### config.mk
export PLATFORM = asap7
export DESIGN_NAME = square_wave_meas
export DESIGN_NICKNAME = d
export VERILOG_FILES = /design/src/rtl/square_wave_meas.sv
export SDC_FILE = /design/constraint.sdc
export NUM_CORES = 1
export LEC_CHECK = 0
export ABC_CLOCK_PERIOD_IN_PS = 599
export BUFFER_PORTS_ARGS = -buffer_cell BUFx2_ASAP7_75t_R
export CAP_MARGIN = 40
export CORE_MARGIN = 2
export CORE_UTILIZATION = 55
export CORNER = BC
export CTS_BUF_LIST = BUFx8_ASAP7_75t_R
export DETAILED_ROUTE_END_ITERATION = 10
export PLACE_DENSITY_LB_ADDON = 0.08
export SETUP_SLACK_MARGIN = 2.0
export SLEW_MARGIN = 20
export SYNTH_ARGS = -nofsm -noshare
export SYNTH_HDL_FRONTEND = slang
export SYNTH_SLANG_ARGS = --single-unit
### constraint.sdc
# times in ps, capacitances in fF
create_clock -name clk -period 599 [get_ports clk]
set_clock_uncertainty 10 [all_clocks]
set_input_delay 29.95 -clock clk [delete_from_list [all_inputs] [get_ports clk]]
set_output_delay 29.95 -clock clk [all_outputs]
set_load 5 [all_outputs]
### src/rtl/square_wave_meas.sv
// Square-wave measurement: hysteresis edge detection, then period, high time and min/max per cycle.
// Define SQW_MEAS_FREQ_EST_EN to build the freq_ctrl estimator on freq_est (tied to 0 otherwise).
module square_wave_meas #(
    parameter logic [7:0]       TH_HI   = 8'd192,
    parameter logic [7:0]       TH_LO   = 8'd160,
    parameter int               CNT_W   = 24,
    parameter logic [CNT_W-1:0] TIMEOUT = CNT_W'(24'hFF_FFFF)
) (
    input  logic             clk,
    input  logic             rst_n,
    input  logic [7:0]       sample_in,
    input  logic             sample_vld,
    input  logic             meas_clr,
    output logic [CNT_W-1:0] period_out,
    output logic [CNT_W-1:0] high_out,
    output logic [7:0]       max_out,
    output logic [7:0]       min_out,
    output logic             meas_vld,
    output logic             timeout,
    output logic [7:0]       freq_est
);
    typedef enum logic [1:0] {IDLE, ARMED, HIGH, LOW} state_t;

    state_t           state_q, state_d;
    logic [CNT_W-1:0] cnt_q, cnt_d, hcnt_q, hcnt_d, ecnt_q, ecnt_d;
    logic [CNT_W-1:0] period_q, period_d, high_q, high_d;
    logic [7:0]       rmax_q, rmax_d, rmin_q, rmin_d, max_q, max_d, min_q, min_d;
    logic             vld_q, vld_d, to_q, to_d;
    logic             is_hi, is_lo, arm, rise, fall, to_hit;
    logic [CNT_W-1:0] cnt_inc, ecnt_inc;
    logic [7:0]       smax, smin;

    assign is_hi    = sample_in >= TH_HI;
    assign is_lo    = sample_in <= TH_LO;
    // Both counters saturate rather than wrap.
    assign cnt_inc  = (&cnt_q)  ? cnt_q  : cnt_q  + CNT_W'(1);
    assign ecnt_inc = (&ecnt_q) ? ecnt_q : ecnt_q + CNT_W'(1);
    assign smax     = (sample_in > rmax_q) ? sample_in : rmax_q;
    assign smin     = (sample_in < rmin_q) ? sample_in : rmin_q;

    assign arm    = sample_vld && (state_q == IDLE) && is_lo;
    assign rise   = sample_vld && (state_q == ARMED || state_q == LOW) && is_hi;
    assign fall   = sample_vld && (state_q == HIGH) && is_lo;
    // ecnt counts valid samples since the last edge (or since arming).
    assign to_hit = sample_vld && (state_q != IDLE) && !rise && !fall && (ecnt_inc >= TIMEOUT);

    always_ff @(posedge clk or negedge rst_n) begin
        if (!rst_n) state_q <= IDLE;
        else        state_q <= state_d;
    end

    always_comb begin
        state_d = state_q;
        if (meas_clr)    state_d = IDLE;
        else if (to_hit) state_d = IDLE;
        else if (arm)    state_d = ARMED;
        else if (rise)   state_d = HIGH;
        else if (fall)   state_d = LOW;
    end

    always_comb begin
        cnt_d    = cnt_q;
        hcnt_d   = hcnt_q;
        ecnt_d   = ecnt_q;
        rmax_d   = rmax_q;
        rmin_d   = rmin_q;
        period_d = period_q;
        high_d   = high_q;
        max_d    = max_q;
        min_d    = min_q;
        vld_d    = 1'b0;
        to_d     = to_q;
        if (meas_clr) begin
            cnt_d    = '0;
            hcnt_d   = '0;
            ecnt_d   = '0;
            rmax_d   = '0;
            rmin_d   = 8'hFF;
            period_d = '0;
            high_d   = '0;
            max_d    = '0;
            min_d    = 8'hFF;
            to_d     = 1'b0;
        end else if (to_hit) begin
            cnt_d  = '0;
            hcnt_d = '0;
            ecnt_d = '0;
            to_d   = 1'b1;
        end else if (sample_vld && state_q != IDLE) begin
            cnt_d  = cnt_inc;
            ecnt_d = ecnt_inc;
            rmax_d = smax;
            rmin_d = smin;
            if (rise) begin
                // Publish only on a second rising edge; the rising sample opens the next period.
                if (state_q == LOW) begin
                    period_d = cnt_q;
                    high_d   = hcnt_q;
                    max_d    = rmax_q;
                    min_d    = rmin_q;
                    vld_d    = 1'b1;
                end
                cnt_d  = CNT_W'(1);
                ecnt_d = '0;
                rmax_d = sample_in;
                rmin_d = sample_in;
            end else if (fall) begin
                hcnt_d = cnt_q;
                ecnt_d = '0;
            end
        end else if (arm) begin
            ecnt_d = '0;
        end
    end

    always_ff @(posedge clk or negedge rst_n) begin
        if (!rst_n) begin
            cnt_q    <= '0;
            hcnt_q   <= '0;
            ecnt_q   <= '0;
            rmax_q   <= '0;
            rmin_q   <= 8'hFF;
            period_q <= '0;
            high_q   <= '0;
            max_q    <= '0;
            min_q    <= 8'hFF;
            vld_q    <= 1'b0;
            to_q     <= 1'b0;
        end else begin
            cnt_q    <= cnt_d;
            hcnt_q   <= hcnt_d;
            ecnt_q   <= ecnt_d;
            rmax_q   <= rmax_d;
            rmin_q   <= rmin_d;
            period_q <= period_d;
            high_q   <= high_d;
            max_q    <= max_d;
            min_q    <= min_d;
            vld_q    <= vld_d;
            to_q     <= to_d;
        end
    end

`ifdef SQW_MEAS_FREQ_EST_EN
    // Generator high time is freq_ctrl*1024+1 samples.
    logic [CNT_W-1:0] hm1, hsh;
    logic [7:0]       freq_q, freq_d;

    assign hm1 = hcnt_q - CNT_W'(1);
    assign hsh = hm1 >> 10;

    always_comb begin
        freq_d = freq_q;
        if (meas_clr)   freq_d = '0;
        else if (vld_d) freq_d = (hsh > CNT_W'(255)) ? 8'hFF : hsh[7:0];
    end

    always_ff @(posedge clk or negedge rst_n) begin
        if (!rst_n) freq_q <= '0;
        else        freq_q <= freq_d;
    end

    assign freq_est = freq_q;
`else
    assign freq_est = 8'h00;
`endif

    assign period_out = period_q;
    assign high_out   = high_q;
    assign max_out    = max_q;
    assign min_out    = min_q;
    assign meas_vld   = vld_q;
    assign timeout    = to_q;
endmodule

### asap7_excerpts/config.mk
# From asap7/config.mk (excerpt)
# A value set with ?= is a default, which the design's own settings replace.
export DONT_USE_CELLS          = *x1p*_ASAP7* *xp*_ASAP7*
export DONT_USE_CELLS          += SDF* ICG*
export IO_PLACER_H             ?= M4
export IO_PLACER_V             ?= M5
export PLACE_DENSITY ?= 0.60
export MIN_ROUTING_LAYER       ?= M2
export MIN_CLK_ROUTING_LAYER   ?= M4
export MAX_ROUTING_LAYER       ?= M7
### asap7_excerpts/tech.lef
# From asap7/lef/asap7_tech_1x_201209.lef (excerpt)
LAYER M1
  TYPE ROUTING ;
  DIRECTION VERTICAL ;
  PITCH 0.036 ;
  WIDTH 0.018 ;
END M1
LAYER M2
  TYPE ROUTING ;
  DIRECTION HORIZONTAL ;
  WIDTH 0.018 ;
  PITCH 0.045 0.036 ;
END M2
LAYER M3
  TYPE ROUTING ;
  DIRECTION VERTICAL ;
  PITCH 0.036 ;
  WIDTH 0.018 ;
END M3
LAYER M4
  TYPE ROUTING ;
  DIRECTION HORIZONTAL ;
  PITCH 0.048 ;
  WIDTH 0.024 ;
END M4
LAYER M5
  TYPE ROUTING ;
  DIRECTION VERTICAL ;
  PITCH 0.048 ;
  WIDTH 0.024 ;
END M5
LAYER M6
  TYPE ROUTING ;
  DIRECTION HORIZONTAL ;
  PITCH 0.064 ;
  WIDTH 0.032 ;
END M6
LAYER M7
  TYPE ROUTING ;
  DIRECTION VERTICAL ;
  PITCH 0.064 ;
  WIDTH 0.032 ;
  TYPE ROUTING ;
  DIRECTION VERTICAL ;
END M7
# From asap7/lef/asap7sc7p5t_28_R_1x_220121a.lef (excerpt)
SITE asap7sc7p5t
  CLASS CORE ;
  SIZE 0.054 BY 0.270 ;
END asap7sc7p5t
### asap7_excerpts/setRC.tcl
# From asap7/setRC.tcl (excerpt)
# kohm/um and fF/um, for estimates until the routed wires are extracted.
set_layer_rc -layer M2 -resistance 4.62311E-02 -capacitance 1.84542E-01
set_layer_rc -layer M3 -resistance 3.63251E-02 -capacitance 1.53955E-01
set_layer_rc -layer M4 -resistance 2.03083E-02 -capacitance 1.89434E-01
set_layer_rc -layer M5 -resistance 1.93005E-02 -capacitance 1.71593E-01
set_layer_rc -layer M6 -resistance 1.18619E-02 -capacitance 1.76146E-01
set_layer_rc -layer M7 -resistance 1.25311E-02 -capacitance 1.47030E-01
set_wire_rc -signal -resistance 3.23151E-02 -capacitance 1.73323E-01
set_wire_rc -clock -resistance 5.13971E-02 -capacitance 1.44549E-01
### asap7_excerpts/cells.lib
/* Parts of the Liberty data used for synthesis and timing (excerpt, values as in the source).
   Cells: for some kinds of gate, the type with the most instances after synthesis of run 1. It also
   covers part of the worst setup path after synthesis of run 1. Delay tables are given for some
   arcs of that path. All files have the units and conditions of the first. Everything else is left
   out. */
/* asap7/lib/NLDM/asap7sc7p5t_INVBUF_RVT_FF_nldm_220122.lib.gz */
library (asap7sc7p5t_INVBUF_RVT_FF_nldm_211120) {
  delay_model : table_lookup;
  capacitive_load_unit (1,ff);
  leakage_power_unit : "1pW";
  time_unit : "1ps";
  voltage_unit : "1V";
  input_threshold_pct_fall : 50;
  input_threshold_pct_rise : 50;
  nom_temperature : 0;
  nom_voltage : 0.77;
  output_threshold_pct_fall : 50;
  output_threshold_pct_rise : 50;
  slew_lower_threshold_pct_fall : 10;
  slew_lower_threshold_pct_rise : 10;
  slew_upper_threshold_pct_fall : 90;
  slew_upper_threshold_pct_rise : 90;
  operating_conditions (PVT_0P77V_0C) {
    process : 1;
    temperature : 0;
    voltage : 0.77;
  }
  lu_table_template (delay_template_7x7_x1) {
    variable_1 : input_net_transition;
    variable_2 : total_output_net_capacitance;
  }
  cell (BUFx2_ASAP7_75t_R) {
    area : 0.0729;
    leakage_power () {
      value : 86.9786;
    }
    pin (Y) {
      direction : output;
      function : "A";
      max_capacitance : 92.16;
    }
    pin (A) {
      direction : input;
      capacitance : 0.577042;
    }
  }
  cell (BUFx6f_ASAP7_75t_R) {
    area : 0.1458;
    pin (Y) {
      direction : output;
      function : "A";
      max_capacitance : 184.32;
      timing () {
        related_pin : "A";
        timing_sense : positive_unate;
        timing_type : combinational;
        cell_fall (delay_template_7x7_x1) {
          index_1 ("5, 10, 20, 40, 80, 160, 320");
          index_2 ("2.88, 5.76, 11.52, 23.04, 46.08, 92.16, 184.32");
          values ( \
            "11.6621, 13.293, 16.0337, 20.8956, 30.1405, 48.369, 84.7359", \
            "13.3651, 14.9841, 17.745, 22.5971, 31.841, 50.0699, 86.4332", \
            "16.4406, 18.0847, 20.795, 25.6444, 34.9128, 53.1437, 89.5148", \
            "20.8547, 22.59, 25.426, 30.38, 39.6808, 57.9089, 94.2168", \
            "27.0463, 28.9333, 31.9833, 37.1106, 46.4456, 64.7215, 101.006", \
            "35.7222, 37.8226, 41.1084, 46.4533, 55.8543, 74.0139, 110.301", \
            "48.2373, 50.5824, 54.2681, 60.1279, 69.7688, 87.9994, 124.265" \
          );
        }
      }
    }
    pin (A) {
      direction : input;
      capacitance : 1.33316;
    }
  }
  cell (INVx1_ASAP7_75t_R) {
    area : 0.04374;
    leakage_power () {
      value : 32.6162;
    }
    pin (Y) {
      direction : output;
      function : "!A";
      max_capacitance : 46.08;
    }
    pin (A) {
      direction : input;
      capacitance : 0.683716;
    }
  }
}
/* asap7/lib/NLDM/asap7sc7p5t_OA_RVT_FF_nldm_211120.lib.gz */
library (asap7sc7p5t_OA_RVT_FF_nldm_211120) {
  lu_table_template (delay_template_7x7_x1) {
    variable_1 : input_net_transition;
    variable_2 : total_output_net_capacitance;
  }
  cell (OA211x2_ASAP7_75t_R) {
    area : 0.11664;
    leakage_power () {
      value : 109.87;
    }
    pin (Y) {
      direction : output;
      function : "(A1 * B * C) + (A2 * B * C)";
      max_capacitance : 92.16;
    }
    pin (A1) {
      direction : input;
      capacitance : 0.541166;
    }
    pin (A2) {
      direction : input;
      capacitance : 0.570419;
    }
    pin (B) {
      direction : input;
      capacitance : 0.437017;
    }
    pin (C) {
      direction : input;
      capacitance : 0.447261;
    }
  }
  cell (OA21x2_ASAP7_75t_R) {
    area : 0.10206;
    pin (Y) {
      direction : output;
      function : "(A1 * B) + (A2 * B)";
      max_capacitance : 92.16;
      timing () {
        related_pin : "A1";
        timing_sense : positive_unate;
        timing_type : combinational;
        cell_fall (delay_template_7x7_x1) {
          index_1 ("5, 10, 20, 40, 80, 160, 320");
          index_2 ("1.44, 2.88, 5.76, 11.52, 23.04, 46.08, 92.16");
          values ( \
            "16.9888, 19.4744, 23.5925, 30.8285, 44.4644, 71.2803, 124.764", \
            "18.0556, 20.5361, 24.6566, 31.9028, 45.534, 72.3642, 125.871", \
            "20.2547, 22.7275, 26.8179, 34.0033, 47.6281, 74.5127, 127.923", \
            "23.7309, 26.284, 30.5035, 37.8566, 51.5199, 78.3427, 131.831", \
            "29.0106, 31.7012, 36.047, 43.5237, 57.2979, 84.1206, 137.581", \
            "36.7434, 39.6477, 44.2654, 51.9074, 65.7758, 92.7177, 146.326", \
            "48.0763, 51.3305, 56.2412, 64.256, 78.4745, 105.434, 158.912" \
          );
        }
      }
    }
    pin (A1) {
      direction : input;
      capacitance : 0.618357;
    }
    pin (A2) {
      direction : input;
      capacitance : 0.64849;
    }
    pin (B) {
      direction : input;
      capacitance : 0.636321;
    }
  }
}
/* asap7/lib/NLDM/asap7sc7p5t_SIMPLE_RVT_FF_nldm_211120.lib.gz */
library (asap7sc7p5t_SIMPLE_RVT_FF_nldm_250407) {
  lu_table_template (delay_template_7x7) {
    variable_1 : input_net_transition;
    variable_2 : total_output_net_capacitance;
  }
  cell (NAND2x1_ASAP7_75t_R) {
    area : 0.08748;
    cell_leakage_power : 73.0228;
    leakage_power () {
      value : 73.0228;
    }
    pin (Y) {
      direction : output;
      function : "(!A) + (!B)";
      max_capacitance : 46.08;
    }
    pin (A) {
      direction : input;
      capacitance : 1.07898;
    }
    pin (B) {
      direction : input;
      capacitance : 1.08055;
    }
  }
  cell (OR4x1_ASAP7_75t_R) {
    area : 0.10206;
    pin (Y) {
      direction : output;
      function : "(A) + (B) + (C) + (D)";
      max_capacitance : 46.08;
      timing () {
        related_pin : "B";
        timing_sense : positive_unate;
        timing_type : combinational;
        cell_fall (delay_template_7x7) {
          index_1 ("5, 10, 20, 40, 80, 160, 320");
          index_2 ("0.72, 1.44, 2.88, 5.76, 11.52, 23.04, 46.08");
          values ( \
            "23.7375, 26.6206, 31.3224, 39.2383, 53.3601, 80.29, 133.599", \
            "24.6858, 27.5613, 32.2623, 40.1823, 54.3012, 81.2437, 134.549", \
            "26.8262, 29.6945, 34.3977, 42.3257, 56.4516, 83.3903, 136.705", \
            "30.6761, 33.656, 38.4304, 46.4657, 60.6175, 87.5741, 140.866", \
            "36.7553, 39.7957, 44.6894, 52.8877, 67.3359, 94.4555, 147.783", \
            "47.0093, 50.2154, 55.2873, 63.6032, 78.1147, 105.36, 159.013", \
            "63.9752, 67.4709, 72.9623, 81.5975, 96.3486, 123.581, 177.147" \
          );
        }
      }
    }
    pin (A) {
      direction : input;
      capacitance : 0.65693;
    }
    pin (B) {
      direction : input;
      capacitance : 0.613645;
    }
    pin (C) {
      direction : input;
      capacitance : 0.612334;
    }
    pin (D) {
      direction : input;
      capacitance : 0.630443;
    }
  }
}
/* asap7/lib/NLDM/asap7sc7p5t_SEQ_RVT_FF_nldm_220123.lib */
library (asap7sc7p5t_SEQ_RVT_FF_nldm_220123) {
  cell (DFFASRHQNx1_ASAP7_75t_R) {
    area : 0.37908;
    leakage_power () {
      value : 190.671;
    }
    pin (QN) {
      direction : output;
      function : "IQN";
      max_capacitance : 46.08;
    }
    pin (CLK) {
      direction : input;
      capacitance : 0.503152;
    }
    pin (D) {
      direction : input;
      capacitance : 0.623429;
    }
    pin (RESETN) {
      direction : input;
      capacitance : 0.802909;
    }
    pin (SETN) {
      direction : input;
      capacitance : 1.16446;
    }
    ff (IQN,IQNN) {
      clear : "!SETN";
      clocked_on : "CLK";
      next_state : "!D";
      preset : "!RESETN";
    }
  }
}
Word-level counts from Yosys, hierarchy flattened
Index checks and enable logic that the tools add are counted.
Widths: inputs -> output; s select.
{"block": "totals", "register_bits": 156, "input_bits": 12, "output_inout_bits": 74, "elab_cells": 116}
{"block": "classes", "eq_ne": 6, "n_mux": 59, "add_sub_neg": 2, "magnitude_cmp": 5, "reduce_logical": 32}
{"op": "$mux 24", "count": 27}
{"op": "$mux 8", "count": 20}
{"op": "$add 24x1->24 const B", "count": 2}
{"op": "$reduce_and 24->1", "count": 2}
{"op": "$ge 24x24->1 const B", "count": 1}
{"op": "$reduce_bool 3->1", "count": 4}
{"op": "$logic_and 1x1->1", "count": 10}
{"op": "$mux 2", "count": 5}
{"op": "$reduce_bool 2->1", "count": 5}
{"op": "$reduce_and 3->1", "count": 3}
{"op": "$ge 8x8->1 const B", "count": 1}
{"op": "$gt 8x8->1", "count": 1}
{"op": "$le 8x8->1 const B", "count": 1}
{"op": "$lt 8x8->1", "count": 1}
{"op": "$mux 1", "count": 7}
{"op": "$reduce_bool 5->1", "count": 1}
{"op": "$eq 2x2->1 const B", "count": 2}
{"op": "$ne 4x4->1 const B", "count": 1}
{"op": "$reduce_and 4->1", "count": 1}
{"op": "$reduce_bool 4->1", "count": 1}
{"op": "$ne 3x2->1 const B", "count": 1}
{"op": "$eq 2x1->1 const B", "count": 1}
{"op": "$logic_not 1->1", "count": 2}
{"op": "$logic_not 2->1", "count": 1}
{"op": "other kinds (3)", "count": 3}

Longest topological paths before layout
Gate-level depths: netlist of run 1.
{"block": "depth", "word_depth": 10, "depth_mapped": 11, "ltp_nobuf": 8}

Worst setup path after synthesis of run 1
No wires, ideal clock.
{"block": "synth_timing", "path_kind": "register to register", "start": "reg ecnt_q[1]", "end": "reg hcnt_q[16]", "setup_ps": 5.9, "slack_ps": 234.8, "required_time_ps": 583.1, "n_path_buf": 2, "stages_incl_launch_ff": 11, "t_arrival_ps": 348.3, "synth_period_minus_slack_ps": 364.2, "cell_sequence": "DFFASRHQNx1 > OR5x1 > OR5x1 > BUFx6f > OA21x2 > OR4x1 > OR4x1 > OR4x2 > AND2x4 > BUFx6f > OA211x2"}
{"block": "synth_via", "elab_chain_len": 6, "elab_cells_between_ends": 11, "cone_classes": "add/sub: 1; order compare: 1; eq/ne: 1; mux: 3; reduce/logical: 5"}
{"element": "from (decl)", "line_no": "25", "text": "logic [CNT_W-1:0] cnt_q, cnt_d, hcnt_q, hcnt_d, ecnt_q, ecnt_d;"}
{"element": "from (signal assigned)", "line_no": "132", "text": "ecnt_q <= ecnt_d;"}
{"element": "$add 24x1->24 / $reduce_and 24->1 (equally long branches)", "line_no": "37", "text": "assign ecnt_inc = (&ecnt_q) ? ecnt_q : ecnt_q + CNT_W'(1);"}
{"element": "$mux 24 (*)", "line_no": "37"}
{"element": "$ge 24x24->1 (*)", "line_no": "45", "text": "assign to_hit = sample_vld && (state_q != IDLE) && !rise && !fall && (ecnt_inc >= TIMEOUT);"}
{"element": "$logic_and 1x1->1 (*)", "line_no": "45"}
{"element": "$ne 3x2->1 (no source line) (tied with other cells)"}
{"element": "$reduce_and 3->1 (no source line) / $mux 24 (equally long branches)"}
{"element": "to (signal assigned)", "line_no": "131", "text": "hcnt_q <= hcnt_d;"}
{"element": "to (decl)", "line_no": "25"}
Every way passes the cells marked *; elsewhere a longest branch is shown, timed or not.
A chain may end at the register's enable or synchronous reset.

Worst setup path after layout of run 1
{"block": "layout_timing", "start": "reg ecnt_q[1]", "end": "reg ecnt_q[6]"}
{"block": "layout_via", "elab_chain_len": 7, "elab_cells_between_ends": 11, "cone_classes": "add/sub: 1; order compare: 1; mux: 6; reduce/logical: 3"}
{"element": "$add 24x1->24 / $reduce_and 24->1 (equally long branches)", "line_no": "37"}
{"element": "$mux 24 (*)", "line_no": "37"}
{"element": "parallel branches: the longest is 5 deep, another holds $ge 24x24->1"}
Every way passes the cells marked *.

The excerpt's cells in the synthesized netlist of run 1
{"cell": "DFFASRHQNx1", "count": 156, "area_um2": 59.136}
{"cell": "INVx1", "count": 135, "area_um2": 5.905}
{"cell": "BUFx2", "count": 64, "area_um2": 4.666}
{"cell": "NAND2x1", "count": 58, "area_um2": 5.074}
{"cell": "OA211x2", "count": 44, "area_um2": 5.132}
{"cell": "OA21x2", "count": 23, "area_um2": 2.347}
{"cell": "OR4x1", "count": 22, "area_um2": 2.245}
{"cell": "BUFx6f", "count": 4, "area_um2": 0.583}
{"cell": "other types (33)", "count": 362, "area_um2": 42.384}
{"cell": "all cells", "count": 868, "area_um2": 127.473}

Worst setup path after synthesis of run 1, arc by arc
No wires, ideal clock.
{"block": "synth_launch", "path_kind": "register to register", "launch_clk_at_ps": 0.0}
{"cell": "DFFASRHQNx1", "pins": "CLK -> QN", "edges": "rise -> fall", "in_slew_ps": 0.0, "fanout": 7, "load_cap_fF": 5.25, "arc_delay_ps": 53.1, "t_out_ps": 53.1}
{"cell": "OR5x1", "pins": "B -> Y", "edges": "fall -> fall", "in_slew_ps": 38.0, "fanout": 7, "load_cap_fF": 4.62, "arc_delay_ps": 47.8, "t_out_ps": 101.0}
{"cell": "OR5x1", "pins": "C -> Y", "edges": "fall -> fall", "in_slew_ps": 31.2, "fanout": 4, "load_cap_fF": 3.54, "arc_delay_ps": 44.6, "t_out_ps": 145.6}
{"cell": "BUFx6f", "pins": "A -> Y", "edges": "fall -> fall", "in_slew_ps": 26.0, "fanout": 10, "load_cap_fF": 8.35, "arc_delay_ps": 20.7, "t_out_ps": 166.3}
{"cell": "OA21x2", "pins": "A1 -> Y", "edges": "fall -> fall", "in_slew_ps": 11.1, "fanout": 1, "load_cap_fF": 0.61, "arc_delay_ps": 16.9, "t_out_ps": 183.1}
{"cell": "OR4x1", "pins": "B -> Y", "edges": "fall -> fall", "in_slew_ps": 6.3, "fanout": 3, "load_cap_fF": 2.62, "arc_delay_ps": 30.7, "t_out_ps": 213.8}
{"cell": "OR4x1", "pins": "B -> Y", "edges": "fall -> fall", "in_slew_ps": 19.4, "fanout": 3, "load_cap_fF": 2.30, "arc_delay_ps": 32.4, "t_out_ps": 246.2}
{"cell": "OR4x2", "pins": "D -> Y", "edges": "fall -> fall", "in_slew_ps": 18.4, "fanout": 9, "load_cap_fF": 5.77, "arc_delay_ps": 42.2, "t_out_ps": 288.4}
{"cell": "AND2x4", "pins": "B -> Y", "edges": "fall -> fall", "in_slew_ps": 23.3, "fanout": 8, "load_cap_fF": 5.24, "arc_delay_ps": 20.8, "t_out_ps": 309.2}
{"cell": "BUFx6f", "pins": "A -> Y", "edges": "fall -> fall", "in_slew_ps": 10.4, "fanout": 10, "load_cap_fF": 4.50, "arc_delay_ps": 14.4, "t_out_ps": 323.6}
{"cell": "OA211x2", "pins": "B -> Y", "edges": "fall -> fall", "in_slew_ps": 7.3, "fanout": 1, "load_cap_fF": 0.62, "arc_delay_ps": 24.6, "t_out_ps": 348.3}
{"block": "synth_capture", "t_arrival_ps": 348.3, "required_time_ps": 583.1, "slack_ps": 234.8}

==> results.json, run 1 <==
{
  "status": "finished, final reports clean",
  "drt_iter0_drc": 271,
  "place.gp.congestion": 0.572,
  "syn-instance-count": 868,
  "grt_overflow": 0,
  "wl_m3_um": 1280,
  "drt-total-wl_um": 2530,
  "place.port_buffers": 77,
  "critPathTopFamily": "simple AND/OR/NAND/NOR gates",
  "syn_area_um2": 127,
  "clock.fmax_mhz": 2150,
  "grt_pass1_wl_um": 4030,
  "ys_types": 41,
  "startpoint_type": "flip-flop",
  "leakagePower_nw": 67.8,
  "ys_dominant_reg_cell": "DFFASRHQNx1",
  "arrival_ps": 493,
  "max_stage_delay_ps": 61,
  "dieArea_um2": 370,
  "cts_setup_buffers": 0,
  "yosysTopAreaCell": "DFFASRHQNx1",
  "yosys.area.top_type_share_pct": 46.4,
  "ant_nets": 0,
  "clk_path_buf_depth": 2,
  "min_period_over_period_pct": 77.6,
  "fin_crit_ps": 465,
  "worstPathMaxFanout": 22,
  "slew_viol_final": 0,
  "die_w_um": 19.2,
  "critPathBufInv": 1,
  "worst_pin_slew_ps": 183,
  "synth_area_per_cell_um2": 0.147,
  "pin_count": 86,
  "synth-seq-cells": 156,
  "cp_common_cell": "OR5x1",
  "max-cap-violations": 0,
  "globalRouteTotalUtil_pct": 8.26,
  "place_inst": 1151,
  "final.setup.tns_ps": 0,
  "route.vias.total": 8791,
  "grt_max_degree": 86,
  "diodes": 0,
  "rsz0062_at_grt": "false",
  "clk_pin_slew_ps": 15,
  "setup_viol": 0,
  "area_growth_pct": 13.2,
  "drtPass1Iterations": 4,
  "die_y_um": 19.2,
  "fin_nets": 1077,
  "initial_utilization_pct": 56.8,
  "cp.required_ps": 627,
  "stdcell_count": 1187,
  "wl_m4_um": 225,
  "clk_latency_ps": 49,
  "synth_area_leaders": "DFFASRHQNx1 (46%), INVx1 (4.6%), AO22x1 (4.4%)",
  "drt-m2-wl_um": 988,
  "nFillCells": 1239,
  "ys_warn_count": 1,
  "cts_tree": "built",
  "ys_async_sr_fraction_pct": 100,
  "power_density_mw_per_mm2": 4610,
  "cts_sinks": 156,
  "post-route-drc-count": 0,
  "routed_via_density": 7.41,
  "maxSlewHeadroom_pct": 42.9,
  "dpl.hpwl_um": 1800,
  "cp_slowest_cell": "NAND2x1",
  "crit_chain": "OR5x1, OR5x1, BUFx3, OR3x1, AND2x2, OR4x1, OR4x2, NAND2x1, OAI22x1",
  "post_drt_wl_per_cell_um": 2.13,
  "path_class": "flip-flop to flip-flop",
  "cts_root_buffer": "BUFx8",
  "core_area_um2": 225,
  "num_rows": 55,
  "drive_above_1_share_pct": 24.0,
  "vdd_drop_max_v": 0.00159,
  "end_kind": "flip-flop",
  "cts_made_buffers": 17,
  "ys_seq_area_share_pct": 46.4,
  "cts.htree.levels": 4,
  "worst_hold_path_type": "input pin to flip-flop",
  "finalHoldViolCount": 0,
  "grt_pass1_vias": 7790
}
tightest hold or removal path, cell delays in order:
cell and delay (ps):
BUFx2 15, NOR2x1 7, OA211x2 17, AOI21x1 5
cell usage in the layout, fill, tap and decap left out, types with 2 or more instances in the layout:
cell type / netlist / layout
DFFASRHQNx1: 156 / 156
TIEHIx1: 1 / 156
INVx1: 135 / 135
BUFx2: 64 / 81
NAND2x1: 58 / 58
OA211x2: 44 / 44
AO22x1: 43 / 43
OR3x1: 40 / 40
NOR2x1: 33 / 33
OAI22x1: 32 / 32
AO21x1: 27 / 27
AND2x2: 25 / 25
OA21x2: 23 / 23
OR4x1: 22 / 22
OAI21x1: 22 / 22
AOI21x1: 18 / 18
BUFx8: 0 / 18
AND3x1: 14 / 14
AND4x1: 13 / 13
OR2x2: 12 / 12
OR5x1: 11 / 11
AO211x2: 10 / 10
AOI22x1: 9 / 9
TIELOx1: 1 / 8
OA31x2: 7 / 7
NOR3x1: 5 / 5
AO221x1: 5 / 5
XNOR2x2: 4 / 4
AOI211x1: 4 / 4
AND5x1: 4 / 4
AO32x1: 4 / 4
OA22x2: 4 / 4
MAJx2: 4 / 4
INVx4: 0 / 4
INVx5: 0 / 3
CKINVDCx5p33: 0 / 3
BUFx3: 2 / 3
AO222x2: 2 / 2
INVx3: 0 / 2
what timing repair did:
action                                 4_1_cts  5_1_grt
hold buffers                                 5        0
endpoints found under the hold margin       30        0
resized for setup                            0        0
routing by layer:
metal	vias to the layer above	global-route usage, %	part of all wire [%]
M2	4984	20.0	39
M1	3260	-	-
M7	-	0	0
M5	0	1.38	1.4
M4	56	2.17	8.9
M6	0	0	0
M3	491	16.7	51
area by class of cell:
type | count | area, um^2 | area share [%]
repair buffers | 86 | 6.63 | 4.60
flip-flops and latches | 156 | 59.1 | 41.0
well taps | 110 | 3.21 | 2.22
multi-input cells | 505 | 56.9 | 39.5
inverters | 135 | 5.90 | 4.09
clock buffers | 18 | 3.15 | 2.18
tie cells | 164 | 7.17 | 4.97
clock inverters | 13 | 2.11 | 1.47
metrics by stage:
| step | power, W | hold slack [ps] | utilization [%] | cell area (um^2) | worst slack [ps] |
|---|---|---|---|---|---|
| 2_1_floorplan | 0.000340 | -5.84 | - | 135 | 235 |
| 3_3_place_gp | 0.000352 | 28.6 | 61.6 | 138 | 149 |
| 3_5_place_dp | 0.000353 | 28.7 | 61.7 | 139 | 149 |
| 4_1_cts | 0.000666 | 2.07 | 64.2 | 144 | 143 |
| 5_1_grt | 0.000684 | 1.25 | 64.2 | 144 | 129 |
| 6_report | 0.000665 | 2.77 | 64.2 | 144 | 134 |
report_power, final:
| group | total (W) | switching, W | leakage [nW] | internal (W) |
|---|---|---|---|---|
| combinational | 0.0000873 | 0.0000584 | 48.0 | 0.0000289 |
| clock | 0.000317 | 0.000166 | 3.74 | 0.000151 |
| sequential | 0.000261 | 0.0000159 | 16.1 | 0.000245 |
| total | 0.000665 | 0.000240 | 67.8 | 0.000425 |
Yosys cell counts (23+ instances only):
master	number
AND2x2	25
AO21x1	27
AO22x1	43
BUFx2	64
DFFASRHQNx1	156
INVx1	135
NAND2x1	58
NOR2x1	33
OA211x2	44
OA21x2	23
OAI22x1	32
OR3x1	40
cells by family (layout without fill, tap and decap cells):
logic type | Yosys count | count (layout) | share of synthesized area [%]
AOI/OAI and AO/OA | 257 | 257 | 26.1
and+or+nand+nor | 239 | 239 | 17.5
buffers and inverters | 205 | 252 | 8.89
DFF | 156 | 156 | 46.4
xor gates and xnor gates | 5 | 5 | 0.629
adders and majority gates | 4 | 4 | 0.412
other | 2 | 164 | 0.0686
worst paths after layout:
kind                                             from                      to  slack (ps)  cells after the start
worst min-delay path                     sample_in[0]   rmin_q[0]$_DFFE_PN1P_           3                      4
worst max register to register  ecnt_q[1]$_DFFE_PN0P_   ecnt_q[6]$_DFFE_PN0P_         134                      9
worst min register to register  rmin_q[3]$_DFFE_PN1P_  min_out[3]$_DFFE_PN1P_          29                      1
min in group asynchronous                       rst_n  min_out[0]$_DFFE_PN1P_           4                      4
max in group asynchronous                       rst_n   hcnt_q[1]$_DFFE_PN0P_         487                      5
worst max-delay path            ecnt_q[1]$_DFFE_PN0P_   ecnt_q[6]$_DFFE_PN0P_         134                      9
sequential cells by signal (all words and copies together), names as in the netlist:
signal      count
cnt_q          24
ecnt_q         24
hcnt_q         24
high_out       24
period_out     24
max_out         8
min_out         8
rmax_q          8
rmin_q          8
state_q         2
meas_vld        1
timeout         1
(Power assumes the default switching activity.)
==> run 2, diff against run 1 <==
--- a/config.mk
+++ b/config.mk
@@ -5,7 +5,7 @@
 export SDC_FILE = /design/constraint.sdc
 export NUM_CORES = 1
 export LEC_CHECK = 0
-export ABC_CLOCK_PERIOD_IN_PS = 599
+export ABC_CLOCK_PERIOD_IN_PS = 450
 export BUFFER_PORTS_ARGS = -buffer_cell BUFx2_ASAP7_75t_R
 export CAP_MARGIN = 40
 export CORE_MARGIN = 2
==> constraint.sdc (replaced) <==
# times in ps, capacitances in fF
create_clock -name clk -period 450 [get_ports clk]
set_clock_uncertainty 10 [all_clocks]
set_input_delay 22.5 -clock clk [delete_from_list [all_inputs] [get_ports clk]]
set_output_delay 22.5 -clock clk [all_outputs]
set_load 5 [all_outputs]
==> results.json, run 2 (same netlist as run 1, synthesis figures left out) <==
{
  "vdd_drop_max_v": 0.00254,
  "wl_m3_um": 1300,
  "cts_made_buffers": 17,
  "use_m2_pct": 20.7,
  "min_period_over_period_pct": 92.5,
  "grt.busiest_layer": "M2",
  "area_growth_pct": 14.3,
  "hold_path.startpoint": "sample_in[0]",
  "arrival_ps": 448,
  "cts.htree.levels": 4,
  "drt_iter0_drc": 288,
  "max_stage_delay_ps": 59,
  "core_area_um2": 225,
  "grt_overflow": 0,
  "globalRouteTotalUtil_pct": 8.54,
  "stdcell_count": 1206,
  "r2r_start": "ecnt_q[1]$_DFFE_PN0P_",
  "grt_max_degree": 52,
  "gr-usage-m3_pct": 17.2,
  "end_kind": "flip-flop",
  "min_path_cells": 5,
  "drive_above_1_share_pct": 25.2,
  "worst_hold_path_type": "input pin to flip-flop",
  "pin_count": 86,
  "num_rows": 55,
  "clock.fmax_mhz": 2400,
  "startpoint_type": "flip-flop",
  "ant_nets": 0,
  "fin_area_um2": 146,
  "diodes": 0,
  "dieArea_um2": 370,
  "fin_crit_ps": 416,
  "placed_area_um2": 139,
  "drtPass1Iterations": 4,
  "rsz0062_at_grt": "false",
  "cts_sinks": 156,
  "drt-total-wl_um": 2580,
  "die_w_um": 19.2,
  "worst_pin_slew_ps": 175,
  "cp.required_ps": 482,
  "reg2reg_setup_slack_ps": 34,
  "nFillCells": 1254,
  "route.vias.total": 8864,
  "setup_viol": 0,
  "cts_root_buffer": "BUFx8",
  "critPathTopFamily": "simple AND/OR/NAND/NOR gates",
  "cp_slowest_cell": "DFFASRHQNx1",
  "dpl.hpwl_um": 1830,
  "routed_via_density": 7.35,
  "m4_usage_pct": 2.26,
  "post_drt_wl_per_cell_um": 2.14,
  "holdPathEnd": "rmin_q[0]$_DFFE_PN1P_",
  "grt_pass1_wl_um": 4170,
  "wl_m4_um": 231,
  "max-cap-violations": 0,
  "worstPathMaxFanout": 26,
  "die_y_um": 19.2,
  "drt-m2-wl_um": 1010,
  "maxSlewHeadroom_pct": 45.2,
  "place_inst": 1159,
  "path_class": "flip-flop to flip-flop",
  "r2r_cells": 9,
  "place.gp.congestion": 0.567,
  "critPathBufInv": 1,
  "post_cts_resize_count": 0,
  "grt_pass1_vias": 7895,
  "finalHoldViolCount": 0,
  "power_density_mw_per_mm2": 6040,
  "r2r-end": "hcnt_q[4]$_DFFE_PN0P_",
  "crit_chain": "OR5x1, OR5x1, BUFx3, OA31x2, OR4x1, OR4x1, OR4x2, AND2x4, OA211x2",
  "slew_viol_final": 0,
  "fin_nets": 1095,
  "cts_tree": "built",
  "clk_latency_ps": 51,
  "clk_pin_slew_ps": 17,
  "initial_utilization_pct": 56.8,
  "cts_setup_buffers": 0,
  "leakagePower_nw": 69.3,
  "clk_path_buf_depth": 2,
  "post-route-drc-count": 0,
  "final.setup.tns_ps": 0,
  "place.port_buffers": 77,
  "status": "finished, final reports clean",
  "layout_common_cells": "DFFASRHQNx1 (156), TIEHIx1 (156), INVx1 (136), BUFx2 (91), NAND2x1 (58)"
}
==> run 2: timing repair <==
action / in CTS / in global routing
endpoints found under the hold margin: 45 / 3
hold buffers: 12 / 3
setup endpoints to repair: 0 / 0
==> run 2: report_power, final <==
part / leakage (nW) / internal, W / switching (W)
clock: 3.61 / 0.000193 / 0.000220
combinational: 49.6 / 0.0000407 / 0.0000786
sequential: 16.1 / 0.000326 / 0.0000210
==> run 2: tightest hold or removal path, stage by stage <==
cell and delay (ps):
BUFx2 10, BUFx2 17, NOR2x1 8, OA211x2 17
AOI21x1 6
==> run 2: metal layers <==
metal,part of all wire [%],vias to the layer above
M1,-,3297
M2,39,5006
M3,50,503
M4,8.9,58
M5,1.5,0
M6,0,0
M7,0,-
==> run 2: worst max-delay path by stage <==
stage | end | slack, ps | depth (start not counted) | startpoint
after floorplan | hcnt_q[16]$_DFFE_PN0P_ | 86 | 10 | ecnt_q[1]$_DFFE_PN0P_
after global placement | ecnt_q[11]$_DFFE_PN0P_ | 51 | 10 | ecnt_q[1]$_DFFE_PN0P_
after detailed placement | hcnt_q[17]$_DFFE_PN0P_ | 44 | 9 | ecnt_q[1]$_DFFE_PN0P_
after CTS | ecnt_q[13]$_DFFE_PN0P_ | 41 | 10 | ecnt_q[1]$_DFFE_PN0P_
after global routing | hcnt_q[4]$_DFFE_PN0P_ | 25 | 9 | ecnt_q[1]$_DFFE_PN0P_
final | hcnt_q[4]$_DFFE_PN0P_ | 34 | 9 | ecnt_q[1]$_DFFE_PN0P_
==> run 2: per-stage QoR <==
step	hold slack, ps	util, %	setup slack, ps	power [W]
finish	4.88	64.9	33.9	0.000879
floorplan	-13.3	-	85.8	0.000453
global route	4.00	64.9	24.6	0.000908
global placement	28.7	61.9	50.6	0.000469
CTS	0.266	64.8	41.5	0.000881
detailed placement	28.8	62.1	44.4	0.000471
==> run 2: area by class of cell <==
class                   instances  area [um^2]  share of cell area [%]
clock buffers                  17         2.97                    2.04
clock inverters                15         2.20                    1.51
inverters                     135         5.90                    4.05
multi-input cells             505         56.9                    39.1
flip-flops and latches        156         59.1                    40.6
well taps                     110         3.21                    2.20
tie cells                     164         7.17                    4.93
repair buffers                104         8.12                    5.58
